[config.mk]
export PLATFORM = ihp-sg13g2
export DESIGN_NAME = psu_redund_ctrl_flat
export DESIGN_NICKNAME = d
export VERILOG_FILES = /design/src/rtl/psu_redund_ctrl_if.sv /design/src/rtl/psu_redund_ctrl.sv /design/src/flat_wrapper.sv
export SDC_FILE = /design/constraint.sdc
export NUM_CORES = 1
export LEC_CHECK = 0
export BUFFER_PORTS_ARGS = -buffer_cell sg13g2_buf_2
export CAP_MARGIN = 5
export CORE_AREA = 18 18 123 126
export DETAILED_ROUTE_END_ITERATION = 8
export DIE_AREA = 0 0 141 144
export GPL_ROUTABILITY_DRIVEN = 0
export SETUP_SLACK_MARGIN = 0.1
export SYNTH_ARGS = -nofsm -noshare
export SYNTH_HDL_FRONTEND = slang
export SYNTH_SLANG_ARGS = --single-unit
[constraint.sdc]
create_clock -name clk -period 2.4 [get_ports clk]
set_clock_uncertainty 0.1 [all_clocks]
set_input_delay 0.72 -clock clk [delete_from_list [all_inputs] [get_ports clk]]
set_output_delay 0.72 -clock clk [all_outputs]
set_load 0.02 [all_outputs]
[src/rtl/psu_redund_ctrl_if.sv]
// PSU status/enable bundle between the redundancy controller and the PSU block.
// The controller (master) consumes PSU status and drives the per-PSU enables.
interface psu_redund_ctrl_if #(
  parameter int NUM_PSU = 2
);
  logic [NUM_PSU-1:0] ps_prsnt_n;
  logic [NUM_PSU-1:0] ps_acok;
  logic [NUM_PSU-1:0] ps_fail;
  logic               brownout_warning;
  logic [NUM_PSU-1:0] ps_enable;

  modport master (
    input  ps_prsnt_n,
    input  ps_acok,
    input  ps_fail,
    input  brownout_warning,
    output ps_enable
  );

  modport slave (
    output ps_prsnt_n,
    output ps_acok,
    output ps_fail,
    output brownout_warning,
    input  ps_enable
  );
endinterface

[src/rtl/psu_redund_ctrl.sv]
// PSU redundancy controller: staggered power-up, all-on mode, and cold
// redundancy with periodic make-before-break primary rotation and failover.
module psu_redund_ctrl #(
  parameter int NUM_PSU    = 2,
  parameter int STAGGER_MS = 10,
  parameter int ROTATE_S   = 3600
) (
  input  logic                       clk,
  input  logic                       reset,
  input  logic                       t1ms,
  input  logic                       t1s,
  input  logic                       power_supply_on,
  input  logic                       cr_enable,
  psu_redund_ctrl_if.master          psu,
  output logic [$clog2(NUM_PSU)-1:0] active_idx,
  output logic [2:0]                 cr_state,
  output logic                       cr_failover
);

  localparam int IDX_W = $clog2(NUM_PSU);
  localparam int MS_W  = $clog2(STAGGER_MS) + 1;
  localparam int S_W   = $clog2(ROTATE_S) + 1;
  localparam logic [MS_W-1:0] MS_LIM = MS_W'(STAGGER_MS);
  localparam logic [S_W-1:0]  S_LIM  = S_W'(ROTATE_S);
  localparam logic [MS_W-1:0] MS_MAX = '1;
  localparam logic [S_W-1:0]  S_MAX  = '1;

  typedef enum logic [2:0] {
    ST_OFF       = 3'd0,
    ST_STAGGER   = 3'd1,
    ST_ALL_ON    = 3'd2,
    ST_CR_ACTIVE = 3'd3,
    ST_ROTATE    = 3'd4,
    ST_FAILOVER  = 3'd5
  } state_t;

  state_t             state_q, state_d;
  logic [NUM_PSU-1:0] ps_enable_q, ps_enable_d;
  logic [IDX_W-1:0]   active_idx_q, active_idx_d;
  logic [IDX_W-1:0]   next_idx_q, next_idx_d;
  logic [IDX_W-1:0]   stg_idx_q, stg_idx_d;
  logic [MS_W-1:0]    ms_cnt_q, ms_cnt_d;
  logic [S_W-1:0]     s_cnt_q, s_cnt_d;
  logic               cr_failover_q, cr_failover_d;

  logic [NUM_PSU-1:0] present;
  logic [NUM_PSU-1:0] healthy;
  logic [3:0]         n_healthy;
  logic               has_present;
  logic               has_higher;
  logic               rot_found;
  logic [IDX_W-1:0]   lowest_present;
  logic [IDX_W-1:0]   lowest_healthy;
  logic [IDX_W-1:0]   higher_idx;
  logic [IDX_W-1:0]   rot_idx;
  logic [MS_W-1:0]    ms_inc;
  logic [S_W-1:0]     s_inc;
  logic               fail_now;
  logic               cr_ok;

  function automatic logic [NUM_PSU-1:0] onehot(input logic [IDX_W-1:0] idx);
    onehot = NUM_PSU'(1) << idx;
  endfunction

  genvar gi;
  generate
    for (gi = 0; gi < NUM_PSU; gi++) begin : g_health
      assign present[gi] = ~psu.ps_prsnt_n[gi];
      assign healthy[gi] = ~psu.ps_prsnt_n[gi] & psu.ps_acok[gi] & ~psu.ps_fail[gi];
    end
  endgenerate

  // Slot searches: lowest present/healthy, next present above the stagger
  // cursor, next healthy slot after the primary (wrapping), healthy count.
  always_comb begin
    n_healthy      = '0;
    has_present    = 1'b0;
    has_higher     = 1'b0;
    rot_found      = 1'b0;
    lowest_present = '0;
    lowest_healthy = '0;
    higher_idx     = '0;
    rot_idx        = active_idx_q;
    for (int i = NUM_PSU - 1; i >= 0; i--) begin
      if (present[i]) begin
        has_present    = 1'b1;
        lowest_present = IDX_W'(i);
      end
      if (healthy[i]) begin
        lowest_healthy = IDX_W'(i);
      end
      if (present[i] && (i > int'(stg_idx_q))) begin
        has_higher = 1'b1;
        higher_idx = IDX_W'(i);
      end
    end
    for (int i = 0; i < NUM_PSU; i++) begin
      if (healthy[i]) begin
        n_healthy = n_healthy + 4'd1;
      end
    end
    for (int k = 1; k < NUM_PSU; k++) begin
      if (!rot_found && healthy[(int'(active_idx_q) + k) % NUM_PSU]) begin
        rot_found = 1'b1;
        rot_idx   = IDX_W'((int'(active_idx_q) + k) % NUM_PSU);
      end
    end
  end

  // Next-state and next-output logic; every output is taken from a flop.
  always_comb begin
    state_d       = state_q;
    ps_enable_d   = ps_enable_q;
    active_idx_d  = active_idx_q;
    next_idx_d    = next_idx_q;
    stg_idx_d     = stg_idx_q;
    ms_cnt_d      = ms_cnt_q;
    s_cnt_d       = s_cnt_q;
    cr_failover_d = 1'b0;

    // Saturating increments; the tick strobes are independent of each other.
    ms_inc   = (t1ms && (ms_cnt_q != MS_MAX)) ? ms_cnt_q + 1'b1 : ms_cnt_q;
    s_inc    = (t1s && (s_cnt_q != S_MAX)) ? s_cnt_q + 1'b1 : s_cnt_q;
    fail_now = !healthy[active_idx_q] || psu.brownout_warning ||
               ((state_q == ST_ROTATE) && !healthy[next_idx_q]);
    cr_ok    = cr_enable && (n_healthy >= 4'd2);

    if (!power_supply_on) begin
      state_d     = ST_OFF;
      ps_enable_d = '1;
      ms_cnt_d    = '0;
      s_cnt_d     = '0;
    end else begin
      case (state_q)
        ST_OFF: begin
          ms_cnt_d = '0;
          s_cnt_d  = '0;
          if (has_present) begin
            state_d     = ST_STAGGER;
            ps_enable_d = onehot(lowest_present);
            stg_idx_d   = lowest_present;
          end else begin
            state_d     = ST_ALL_ON;
            ps_enable_d = '0;
          end
        end
        ST_STAGGER: begin
          if (!has_higher) begin
            if (cr_ok) begin
              state_d      = ST_CR_ACTIVE;
              active_idx_d = lowest_healthy;
              ps_enable_d  = onehot(lowest_healthy);
              s_cnt_d      = '0;
              ms_cnt_d     = '0;
            end else begin
              state_d     = ST_ALL_ON;
              ps_enable_d = present;
            end
          end else if (ms_inc >= MS_LIM) begin
            ps_enable_d = ps_enable_q | onehot(higher_idx);
            stg_idx_d   = higher_idx;
            ms_cnt_d    = '0;
          end else begin
            ms_cnt_d = ms_inc;
          end
        end
        ST_ALL_ON: begin
          ps_enable_d = present;
          if (cr_ok) begin
            state_d      = ST_CR_ACTIVE;
            active_idx_d = lowest_healthy;
            ps_enable_d  = onehot(lowest_healthy);
            s_cnt_d      = '0;
            ms_cnt_d     = '0;
          end
        end
        ST_CR_ACTIVE: begin
          if (fail_now) begin
            state_d       = ST_FAILOVER;
            ps_enable_d   = present;
            cr_failover_d = 1'b1;
          end else if (!cr_ok) begin
            state_d     = ST_ALL_ON;
            ps_enable_d = present;
            s_cnt_d     = '0;
          end else if (s_inc >= S_LIM) begin
            s_cnt_d = '0;
            if (rot_idx != active_idx_q) begin
              state_d     = ST_ROTATE;
              next_idx_d  = rot_idx;
              ps_enable_d = onehot(active_idx_q) | onehot(rot_idx);
              ms_cnt_d    = '0;
            end else begin
              ps_enable_d = onehot(active_idx_q);
            end
          end else begin
            s_cnt_d     = s_inc;
            ps_enable_d = onehot(active_idx_q);
          end
        end
        ST_ROTATE: begin
          if (fail_now) begin
            state_d       = ST_FAILOVER;
            ps_enable_d   = present;
            cr_failover_d = 1'b1;
          end else if (!cr_ok) begin
            state_d     = ST_ALL_ON;
            ps_enable_d = present;
            ms_cnt_d    = '0;
          end else if (ms_inc >= MS_LIM) begin
            // Overlap done: hand over to the new primary, old one drops.
            state_d      = ST_CR_ACTIVE;
            active_idx_d = next_idx_q;
            ps_enable_d  = onehot(next_idx_q);
            ms_cnt_d     = '0;
            s_cnt_d      = '0;
          end else begin
            ms_cnt_d    = ms_inc;
            ps_enable_d = onehot(active_idx_q) | onehot(next_idx_q);
          end
        end
        ST_FAILOVER: begin
          ps_enable_d = present;
        end
        default: begin
          state_d     = ST_OFF;
          ps_enable_d = '1;
        end
      endcase
    end
  end

  // State and output registers with synchronous reset.
  always_ff @(posedge clk) begin
    if (reset) begin
      state_q       <= ST_OFF;
      ps_enable_q   <= '1;
      active_idx_q  <= '0;
      next_idx_q    <= '0;
      stg_idx_q     <= '0;
      ms_cnt_q      <= '0;
      s_cnt_q       <= '0;
      cr_failover_q <= 1'b0;
    end else begin
      state_q       <= state_d;
      ps_enable_q   <= ps_enable_d;
      active_idx_q  <= active_idx_d;
      next_idx_q    <= next_idx_d;
      stg_idx_q     <= stg_idx_d;
      ms_cnt_q      <= ms_cnt_d;
      s_cnt_q       <= s_cnt_d;
      cr_failover_q <= cr_failover_d;
    end
  end

  assign psu.ps_enable = ps_enable_q;
  assign active_idx    = active_idx_q;
  assign cr_state      = state_q;
  assign cr_failover   = cr_failover_q;

endmodule

[src/flat_wrapper.sv]
// flat-port wrapper written by rule: the top's interface ports become plain ports
module psu_redund_ctrl_flat 
#(
  parameter int NUM_PSU    = 2,
  parameter int STAGGER_MS = 10,
  parameter int ROTATE_S   = 3600
)
  (clk, reset, t1ms, t1s, power_supply_on, cr_enable, active_idx, cr_state, cr_failover, psu_ps_prsnt_n, psu_ps_acok, psu_ps_fail, psu_brownout_warning, psu_ps_enable);
  psu_redund_ctrl_if #(.NUM_PSU(NUM_PSU)) psu_i ();
  input  logic clk;
  input  logic reset;
  input  logic t1ms;
  input  logic t1s;
  input  logic power_supply_on;
  input  logic cr_enable;
  output logic [$clog2(NUM_PSU)-1:0] active_idx;
  output logic [2:0] cr_state;
  output logic cr_failover;
  input wire logic [$bits(psu_i.ps_prsnt_n)-1:0] psu_ps_prsnt_n;
  input wire logic [$bits(psu_i.ps_acok)-1:0] psu_ps_acok;
  input wire logic [$bits(psu_i.ps_fail)-1:0] psu_ps_fail;
  input wire logic [$bits(psu_i.brownout_warning)-1:0] psu_brownout_warning;
  output wire logic [$bits(psu_i.ps_enable)-1:0] psu_ps_enable;
  assign psu_i.ps_prsnt_n = psu_ps_prsnt_n;
  assign psu_i.ps_acok = psu_ps_acok;
  assign psu_i.ps_fail = psu_ps_fail;
  assign psu_i.brownout_warning = psu_brownout_warning;
  assign psu_ps_enable = psu_i.ps_enable;
  psu_redund_ctrl #(.NUM_PSU(NUM_PSU), .STAGGER_MS(STAGGER_MS), .ROTATE_S(ROTATE_S)) u_core (.clk(clk), .reset(reset), .t1ms(t1ms), .t1s(t1s), .power_supply_on(power_supply_on), .cr_enable(cr_enable), .psu(psu_i), .active_idx(active_idx), .cr_state(cr_state), .cr_failover(cr_failover));
endmodule
=== Word level (Yosys, flattened, before mapping) ===
Cells that the tools add are included.

* Add/subtract/negate cells: 4
* Shifts and indexed selects: 6
* Reduce and logical (&&, ||, !) cells: 22
* Magnitude comparators: 7
* Bitwise logic cells: 16
* Equality and inequality tests: 24
* Multiplexer cells: 72

{| class="wikitable"
|+ Operator list
! kind !! count
|-
| $mux W13 || 9
|-
| $pmux W13 S5 || 1
|-
| $mux W5 || 10
|-
| $reduce_and A6 Y1 || 5
|-
| $mux W3 || 9
|-
| $mux W1 || 25
|-
| $pmux W5 S5 || 1
|-
| $mux W2 || 12
|-
| $pmux W3 S6 || 1
|-
| $ne A2 B1 Y1 const B || 8
|-
| $add A13 B1 Y13 const B || 1
|-
| $ge A13 B12 Y1 const B || 1
|-
| $ne A13 B13 Y1 const B || 1
|-
| $ne A4 B3 Y1 const B || 3
|-
| $pmux W2 S6 || 1
|-
| $shl A1 B1 Y2 const A || 6
|-
| $ne A2 B2 Y1 const B || 4
|-
| $not A1 Y1 || 8
|-
| $eq A3 B2 Y1 const B || 2
|-
| $eq A3 B3 Y1 const B || 2
|-
| $or A2 B2 Y2 || 3
|-
| $add A5 B1 Y5 const B || 1
|-
| $ge A5 B4 Y1 const B || 1
|-
| $logic_and A1 B1 Y1 || 5
|-
| 24 further kinds || 31
|}

* Output and inout port bits: 7
* Flip-flop bits (word level): 27
* Word-level logic and storage cells: 159
* Input bits: 13

=== Longest topological paths before layout ===
Gate-level depths: netlist of run 1.

* Depth after elaboration: 14
* Mapped depth: 8
* Mapped depth without buffers: 6

=== Worst setup path after synthesis of run 1 ===
No wires, ideal clock.

* Path kind: input to register
* Start point: in psu_ps_acok[1]
* End point: reg u_core.s_cnt_q[10]
* Path buffers: 1
* Arrival time: 1.700 ns
* Stages: 7
* Library setup time: 0.126 ns
* Setup slack: 0.474 ns
* Required time: 2.174 ns
* Cell sequence: nor2b_1 > nand4_1 > a21o_1 > a221oi_1 > a21o_1 > buf_1 > a21oi_1

* Longest elaborated chain between the ends: 9
* Elaborated cells on any way between the ends: 23
* Those cells by class: order compare (1); eq/ne (3); mux (10); bitwise (2); reduce/logical (7)

{| class="wikitable"
|+ Ends and longest elaborated chain
! element !! line !! source
|-
| from (decl) || flat_wrapper.sv:20 || <nowiki>input wire logic [$bits(psu_i.ps_acok)-1:0] psu_ps_acok;</nowiki>
|-
| $and A1 B1 Y1 * (2 in a row) || psu_redund_ctrl.sv:69 || <nowiki>assign healthy[gi] = ~psu.ps_prsnt_n[gi] & psu.ps_acok[gi] & ~psu.ps_fail[gi];</nowiki>
|-
| branches (longest 7 deep; another with $ge A4 B2 Y1) || n/a ||
|-
| to (signal assigned) || psu_redund_ctrl.sv:251 || <nowiki>s_cnt_q <= s_cnt_d;</nowiki>
|-
| to (decl) || psu_redund_ctrl.sv:43 || <nowiki>logic [S_W-1:0] s_cnt_q, s_cnt_d;</nowiki>
|}

Every way passes the cells marked *. The select of a mux whose other input is x is not followed.
A chain may end at the register's enable or synchronous reset.

=== Worst setup path after layout of run 1 ===
* Start point: in psu_ps_acok[1]
* End point: reg u_core.s_cnt_q[9]

The elaborated chain is that of the path after synthesis.

==> results of run 1 <==
cell type report:
type	instances	area, µm²
fill	738	6930
multi-input combinational	226	2220
sequential	26	1270
timing repair buffer	39	321
tie	26	189
clock buffer	5	72.6
inverter	10	56.2
clock inverter	2	10.9
logic make-up (layout without fill, tap and decap cells):
kind of cell / Yosys count / count (layout) / share of synthesized area, %
DFF: 26 / 26 / 34.8
AOI/OAI and AO/OA: 88 / 88 / 24.5
muxes: 2 / 2 / 0.992
other: 1 / 26 / 0.198
and+or+nand+nor: 136 / 136 / 35.1
buffers and inverters: 22 / 56 / 4.41
metal layers:
metal | GRT usage (%) | vias up
Metal5 | 0 | -
Metal4 | 0.134 | 0
Metal3 | 8.72 | 48
Metal2 | 12.5 | 949
Metal1 | - | 1117
sequential cells by signal, summed over array words and instances, names as in the netlist:
register / flops
u_core.cr_failover: 1
u_core.psu.ps_enable: 2
u_core.ms_cnt_q: 5
u_core.next_idx_q: 1
u_core.s_cnt_q: 12
u_core.cr_state: 3
u_core.active_idx: 1
u_core.stg_idx_q: 1
per-stage QoR:
stage | setup WS (ns) | util, %
floorplan | 0.474 | -
global placement | 0.216 | 36.6
detailed placement | 0.140 | 36.6
CTS | 0.345 | 37.4
global route | 0.216 | 37.4
finish | 0.313 | 37.4
critical path, stage by stage:
cell and delay (ns):
buf_2 0.06, nor2b_1 0.16, nand4_1 0.27, a221oi_1 0.30, buf_2 0.22, o21ai_1 0.11
or3_1 0.14, a21oi_1 0.07
power groups by stage:
stage	registers, µW	clock network [µW]	logic [µW]
after detailed placement	610	0	156
after global placement	609	0	155
after CTS	600	196	156
after floorplan	612	0	108
final	600	186	159
after global routing	600	213	179
cells in the final DEF, fill, tap and decap left out:
cell,instances
a21o_1,6
a21oi_1,28
a221oi_1,13
a22oi_1,3
and2_1,14
and3_1,8
and4_1,2
buf_1,18
buf_2,21
buf_4,5
dfrbpq_1,26
inv_1,11
inv_2,1
mux2_1,2
nand2_1,21
nand2b_1,11
nand3_1,6
nand4_1,5
nor2_1,26
nor2b_1,7
nor3_1,10
nor4_1,4
nor4_2,1
o21ai_1,38
or2_1,5
or3_1,11
or4_1,5
tiehi,26
worst paths after layout:
path                                      endpoint  slack (ns)               start  depth (start not counted)
worst min-delay path            u_core.s_cnt_q[11]        0.20  u_core.s_cnt_q[11]                          2
worst max register to register   u_core.s_cnt_q[9]        0.55  u_core.cr_state[0]                          7
worst min register to register  u_core.s_cnt_q[11]        0.20  u_core.s_cnt_q[11]                          2
worst max-delay path             u_core.s_cnt_q[9]        0.31      psu_ps_acok[1]                          8
synthesized netlist by cell type, drive strengths merged:
| master | number | area [µm²] |
|---|---|---|
| o21ai | 38 | 345 |
| a21oi | 28 | 254 |
| dfrbpq | 26 | 1270 |
| nor2 | 26 | 189 |
| nand2 | 21 | 152 |
| and2 | 14 | 127 |
| a221oi | 13 | 189 |
| buf | 12 | 105 |
| nand2b | 11 | 99.8 |
| or3 | 11 | 140 |
| inv | 10 | 56.2 |
| nor3 | 10 | 90.7 |
| and3 | 8 | 102 |
| nor2b | 7 | 63.5 |
| a21o | 6 | 76.2 |
| nand3 | 6 | 54.4 |
| nand4 | 5 | 54.4 |
| nor4 | 5 | 65.3 |
| or2 | 5 | 45.4 |
| or4 | 5 | 72.6 |
| a22oi | 3 | 32.5 |
| and4 | 2 | 29.0 |
| mux2 | 2 | 36.3 |
| tiehi | 1 | 7.26 |
==> key figures, run 1 <==
Detailed routing
  – Metal2 wire length: 3840 µm
  – Top Metal Used: Metal4
  – Routed vias/inst: 6.33
  – Metal3 wire length: 3430 µm
  – Initial DRC count: 149
  – Pre-Repair DR Iteration Count: 4
  – DR WL Metal4: 204 µm
  – Final ANT Viol Nets: 0
  – Drt drc: 0
  – Routed WL: 7470 µm
  – Via Count: 2114
  – Avg WL per Cell: 22.4 µm

Global route
  – Global-route wire length before repair: 12600 µm
  – GRT overflow: 0
  – Vias in the first global route: 2107
  – Antenna violations before repair: 0
  – GRT Resource Usage Total: 5.26%
  – Largest net degree at the start of global routing: 9

Logic synthesis
  – Mapped cell area: 3660 µm²
  – Gate Count Post-Synth: 275
  – Count of cell types in the netlist: 28
  – Syn. warnings: 1
  – Syn avg cell area: 13.3 µm²
  – Synth Register Bits: 26
  – Share of the yosys chip area belonging to registers: 34.8%

Pwr
  – Power Total: 945 µW
  – Psw: 215 µW
  – Static Leak: 0.442 µW
  – Int Pwr: 729 µW
  – Reg power frac: 63.5%
  – Comb power frac: 16.8%
  – Worst VDD drop: 2.21 mV
  – Switching share of power: 22.8%
  – Clock power frac: 19.7%
  – Pwr Density: 228 nW/µm²

Clock tree
  – Clock Root Buffer: buf_4
  – CTS tree: done
  – Clk slew on worst S/H paths: 0.05 ns
  – # clock sinks: 26
  – Cts bufs inserted: 5
  – Worst skew pair latency: 0.21 ns
  – # hold bufs at CTS: 0
  – CTS Buffer Depth: 2
  – H-tree lvl count: 2
  – CTS resizes: 0
  – Post-CTS Setup Bufs: 0

Layout
  – Finished Layout Cells: 334
  – Final Cell Area: 4140 µm²
  – Ratio of cells with drive above 1 in the final layout: 8.38%
  – Antenna Cells: 0
  – Area delta synth->final: 13.1%
  – Final-stage net count: 347

Floorplanning
  – Die ar.: 20300 µm²
  – Num rows: 28
  – Boundary Pins: 20
  – Die H: 144 µm
  – Die Width: 141 µm
  – Initial cell density of the core: 33.0%
  – Core box area: 11100 µm²
  – Tapcells: 0

Setup path
  – Crit Path Category: in -> reg
  – WP data required: 2.37 ns
  – Worst setup EP type: flip-flop
  – CP Launch Type: input pin
  – Largest fanout on the critical path: 8
  – Critical path arrival: 2.06 ns

STA
  – Post-route clock period utilization: 87.0%
  – Worst slew margin: 83.0%
  – Final setup fails: 0
  – RSZ-0062 raised after global routing: false
  – FMAX: 0.479 GHz
  – Fin. Hold Viols: 0
  – Setup_tns: 0 ns
  – Min Hold Slack: 0.200 ns
  – Worst-Margin Slew: 0.427 ns
  – Count of pins over their slew limit: 0
  – Max-fanout violation count: 0
  – Min Clock Period, post-route: 2.09 ns

Outcome
  – Status: complete, no violations

Place
  – DP HPWL: 5880 µm
  – Placed cell count: 327
  – Post-DP Area: 4060 µm²
  – IO buf count: 19

Job
  – Maximum Capacitance Violations: 0

Min path
  – Hold Path Class: reg -> reg
Note: power is estimated with default switching activity, not from simulation.
==> run 2: changes to the inputs <==
- ABC_AREA: default -> 1
- CORE_AREA: 18 18 123 126 -> 18 18 118 121
- DIE_AREA: 0 0 141 144 -> 0 0 136 139
==> run 2 against run 1 <==
  * Via count down 12%
  * Wire length down 20%
  * Highest routed layer unchanged
  * Area after synthesis down 9.9%
  * Critical path depth up 4
  * Core utilization up 0.56 points
  * Fmax down 2.2%
  * Hold slack worse by 0.011 ns
  * Worst setup slack worse by 0.046 ns
  * First-iteration DRC count down 17%
  * Design area down 7.1%
  * Sequential power up 3%
  * Clock power down 4%
==> key figures, run 2 <==
Floorplanning
  – Boundary Pins: 20 (unchanged)
  – Num rows: 27 (-3.6%)
  – Die ar.: 18900 µm² (-6.9%)
  – Die H: 139 µm (-3.5%)
  – Tapcells: 0 (unchanged)
  – Core box area: 10100 µm² (-8.4%)
  – Die Width: 136 µm (-3.5%)
  – Initial cell density of the core: 32.5% (-0.52 points)

Setup path
  – R2r startpoint: u_core.cr_state[1]
  – Crit path cell chain: buf_2 -> inv_2 -> nand3b_1 -> inv_1 -> nand3_1 -> buf_1 -> a221oi_1 -> nand3_1 -> buf_1 -> nor2_1 -> nor2_1 -> nor3_2
  – Cell with the largest stage delay on the worst path: nand3_1
  – Crit Path Category: in -> reg
  – Instance count on the critical path: 12 (+4)
  – Largest fanout on the critical path: 7 (-1)
  – Setup crit start: psu_ps_prsnt_n[1]
  – End point of the critical path: u_core.s_cnt_q[1]
  – CP max stage delay: 0.19 ns (-0.11 ns)
  – Worst setup EP type: flip-flop
  – WP data required: 2.37 ns (about the same)
  – Critical path arrival: 2.10 ns (+0.04 ns)
  – Buf/Inv on CP: 5 (+3)
  – CP Launch Type: input pin
  – FF-to-FF path depth: 14 (+7)
  – Crit Reg-Reg Endpoint: u_core.s_cnt_q[1]
  – R2R Setup Slk: 0.48 ns (-0.07 ns)
  – Worst path top cell family by delay: simple AND/OR/NAND/NOR gates

Clock tree
  – H-tree lvl count: 2 (unchanged)
  – Clock Root Buffer: buf_4
  – Worst skew pair latency: 0.20 ns (about the same)
  – # hold bufs at CTS: 0 (unchanged)
  – CTS tree: done
  – # clock sinks: 26 (unchanged)
  – Cts bufs inserted: 5 (unchanged)
  – CTS Buffer Depth: 2 (unchanged)
  – Clk slew on worst S/H paths: 0.05 ns (about the same)

Pwr
  – Pwr Density: 261 nW/µm² (+14%)
  – Int Pwr: 760 µW (+4.3%)
  – Worst VDD drop: 2.11 mV (-4.9%)
  – Psw: 245 µW (+14%)
  – Static Leak: 0.399 µW (-9.7%)
  – Comb power frac: 20.9% (+4.1 points)
  – Reg power frac: 61.3% (-2.2 points)
  – Switching share of power: 24.3% (+1.6 points)
  – Clock power frac: 17.7% (-2.0 points)

Logic synthesis
  – Synth Register Bits: 26 (unchanged)
  – Share of the yosys chip area belonging to registers: 38.6% (+3.8 points)
  – Synth area leaders: dfrbpq_1, nand2_1, nor2_1
  – Synth top area share: 38.6% (+3.8 points)
  – Mapped cell area: 3300 µm² (-9.9%)
  – Count of cell types in the netlist: 28 (unchanged)
  – Syn avg cell area: 12.0 µm² (-10%)
  – Synth Flop Type: dfrbpq_1
  – Syn. warnings: 1 (unchanged)
  – Synth top cells by count: inv_1, nand2_1, nor2_1
  – Most common cell in the netlist: inv_1
  – Gate Count Post-Synth: 276 (+0.36%)
  – Leading area contributor after synthesis: dfrbpq_1

Place
  – IO buf count: 19 (unchanged)
  – Place WS: 0.0201 ns (-0.120 ns)
  – DP HPWL: 4840 µm (-18%)
  – Post-DP Area: 3730 µm² (-8.1%)

Detailed routing
  – Final ANT Viol Nets: 0 (unchanged)
  – Initial DRC count: 124 (-17%)
  – Pre-Repair DR Iteration Count: 4 (unchanged)
  – Avg WL per Cell: 17.4 µm (-22%)
  – Via Count: 1864 (-12%)
  – Metal2 wire length: 3030 µm (-21%)
  – Routed WL: 5970 µm (-20%)
  – Drt drc: 0 (unchanged)
  – Metal3 wire length: 2830 µm (-18%)
  – DR WL Metal4: 114 µm (-44%)
  – Routed vias/inst: 5.43 (-14%)

Global route
  – Vias in the first global route: 1919 (-8.9%)
  – GRT Resource Usage Total: 4.52% (-0.74 points)
  – Global-route wire length before repair: 10100 µm (-19%)
  – Antenna violations before repair: 0 (unchanged)
  – GRT overflow: 0 (unchanged)
  – Largest net degree at the start of global routing: 9 (unchanged)

STA
  – FMAX: 0.469 GHz (-2.2%)
  – Max-fanout violation count: 0 (unchanged)
  – Fin. Hold Viols: 0 (unchanged)
  – Final Worst Setup Slack: 0.266 ns (-0.0465 ns)
  – Worst-Margin Slew: 0.339 ns (-0.0879 ns)
  – Setup_tns: 0 ns (unchanged)
  – Worst slew margin: 86.5% (+3.5 points)
  – Min Clock Period, post-route: 2.13 ns (+0.0465 ns)
  – Post-route clock period utilization: 88.9% (+1.9 points)
  – Count of pins over their slew limit: 0 (unchanged)
  – RSZ-0062 raised after global routing: false
  – Final setup fails: 0 (unchanged)

Outcome
  – Status: complete, no violations

Layout
  – Commonest non-fill, non-tap cells in the layout: inv_1, nand2_1, nor2_1, dfrbpq_1, tiehi
  – Fillers: 693 (-6.1%)
  – Antenna Cells: 0 (unchanged)
  – Most flops, register: u_core.s_cnt_q
  – Ratio of cells with drive above 1 in the final layout: 9.91% (+1.5 points)
  – Most common cell after layout, fill and taps aside: inv_1
  – Final Cell Area: 3850 µm² (-7.1%)
  – Area delta synth->final: 16.7%
  – Finished Core Util: 37.9% (+0.56 points)
  – Final-stage net count: 356 (+2.6%)
  – Max FFs per register: 12 (unchanged)

Job
  – Maximum Capacitance Violations: 0 (unchanged)

Min path
  – Hold Path Origin: u_core.s_cnt_q[0]
  – Hold Path Class: reg -> reg
[run 2: timing repair]
action                                  in CTS  in global routing
setup buffers                                0                  4
endpoints found under the setup margin       0                 10
resized for setup                            0                  2
[run 2: cell families after synthesis]
kind of cell | share of synthesized area [%]
buffers and inverters | 9.79
and+or+nand+nor | 34.8
AOI/OAI and AO/OA | 15.3
DFF | 38.6
other | 0.220
xor gates and xnor gates | 1.32
[run 2: worst reg2reg max path, stage by stage (launching register included)]
cell      delay (ns)
dfrbpq_1        0.20
buf_1           0.16
nor3_1          0.13
inv_2           0.05
o21ai_1         0.06
nand2_1         0.05
nand2_1         0.08
nor2b_1         0.12
inv_1           0.07
a221oi_1        0.13
nand3_1         0.19
buf_1           0.18
nor2_1          0.12
nor2_1          0.07
nor3_2          0.08
[run 2: routing by layer]
metal   share of wire [%]  global-route usage, %  vias to the layer above
Metal1                  -                      -                     1019
Metal2                 51                   10.4                      824
Metal3                 47                   7.91                       21
Metal4                1.9                      0                        0
Metal5                  0                      0                        -
[run 2: power by group through the flow]
stage / clock network, µW / logic, µW / registers [µW]
5_1_grt: 199 / 240 / 618
3_3_place_gp: 0 / 207 / 626
6_report: 178 / 211 / 617
2_1_floorplan: 0 / 140 / 631
3_5_place_dp: 0 / 208 / 626
4_1_cts: 186 / 209 / 617
[run 2: worst min path at each step]
stage / slack (ns) / cells after the start / end
after CTS: 0.19 / 2 / u_core.s_cnt_q[0]
final: 0.19 / 2 / u_core.s_cnt_q[0]
after floorplan: 0.16 / 2 / u_core.s_cnt_q[0]
after global routing: 0.21 / 2 / u_core.s_cnt_q[11]
after global placement: 0.18 / 2 / u_core.stg_idx_q
after detailed placement: 0.18 / 2 / u_core.s_cnt_q[0]
[run 2: layout make-up]
| cell class | count | area [µm²] | share of cell area [%] |
|---|---|---|---|
| Inverter | 53 | 299 | 7.78 |
| Sequential cell | 26 | 1270 | 33.1 |
| Multi-Input combinational cell | 194 | 1700 | 44.1 |
| Tie cell | 26 | 189 | 4.90 |
| Timing Repair Buffer | 37 | 305 | 7.92 |
| Clock inverter | 2 | 10.9 | 0.283 |
| Clock buffer | 5 | 72.6 | 1.89 |
[run 2: metrics by stage]
| stage | std cells | power [µW] | hold slack, ns |
|---|---|---|---|
| after floorplan | 301 | 771 | 0.164 |
| after global placement | 332 | 833 | 0.183 |
| after detailed placement | 332 | 833 | 0.179 |
| after CTS | 339 | 1010 | 0.193 |
| after global routing | 343 | 1060 | 0.213 |
| final | 343 | 1010 | 0.189 |
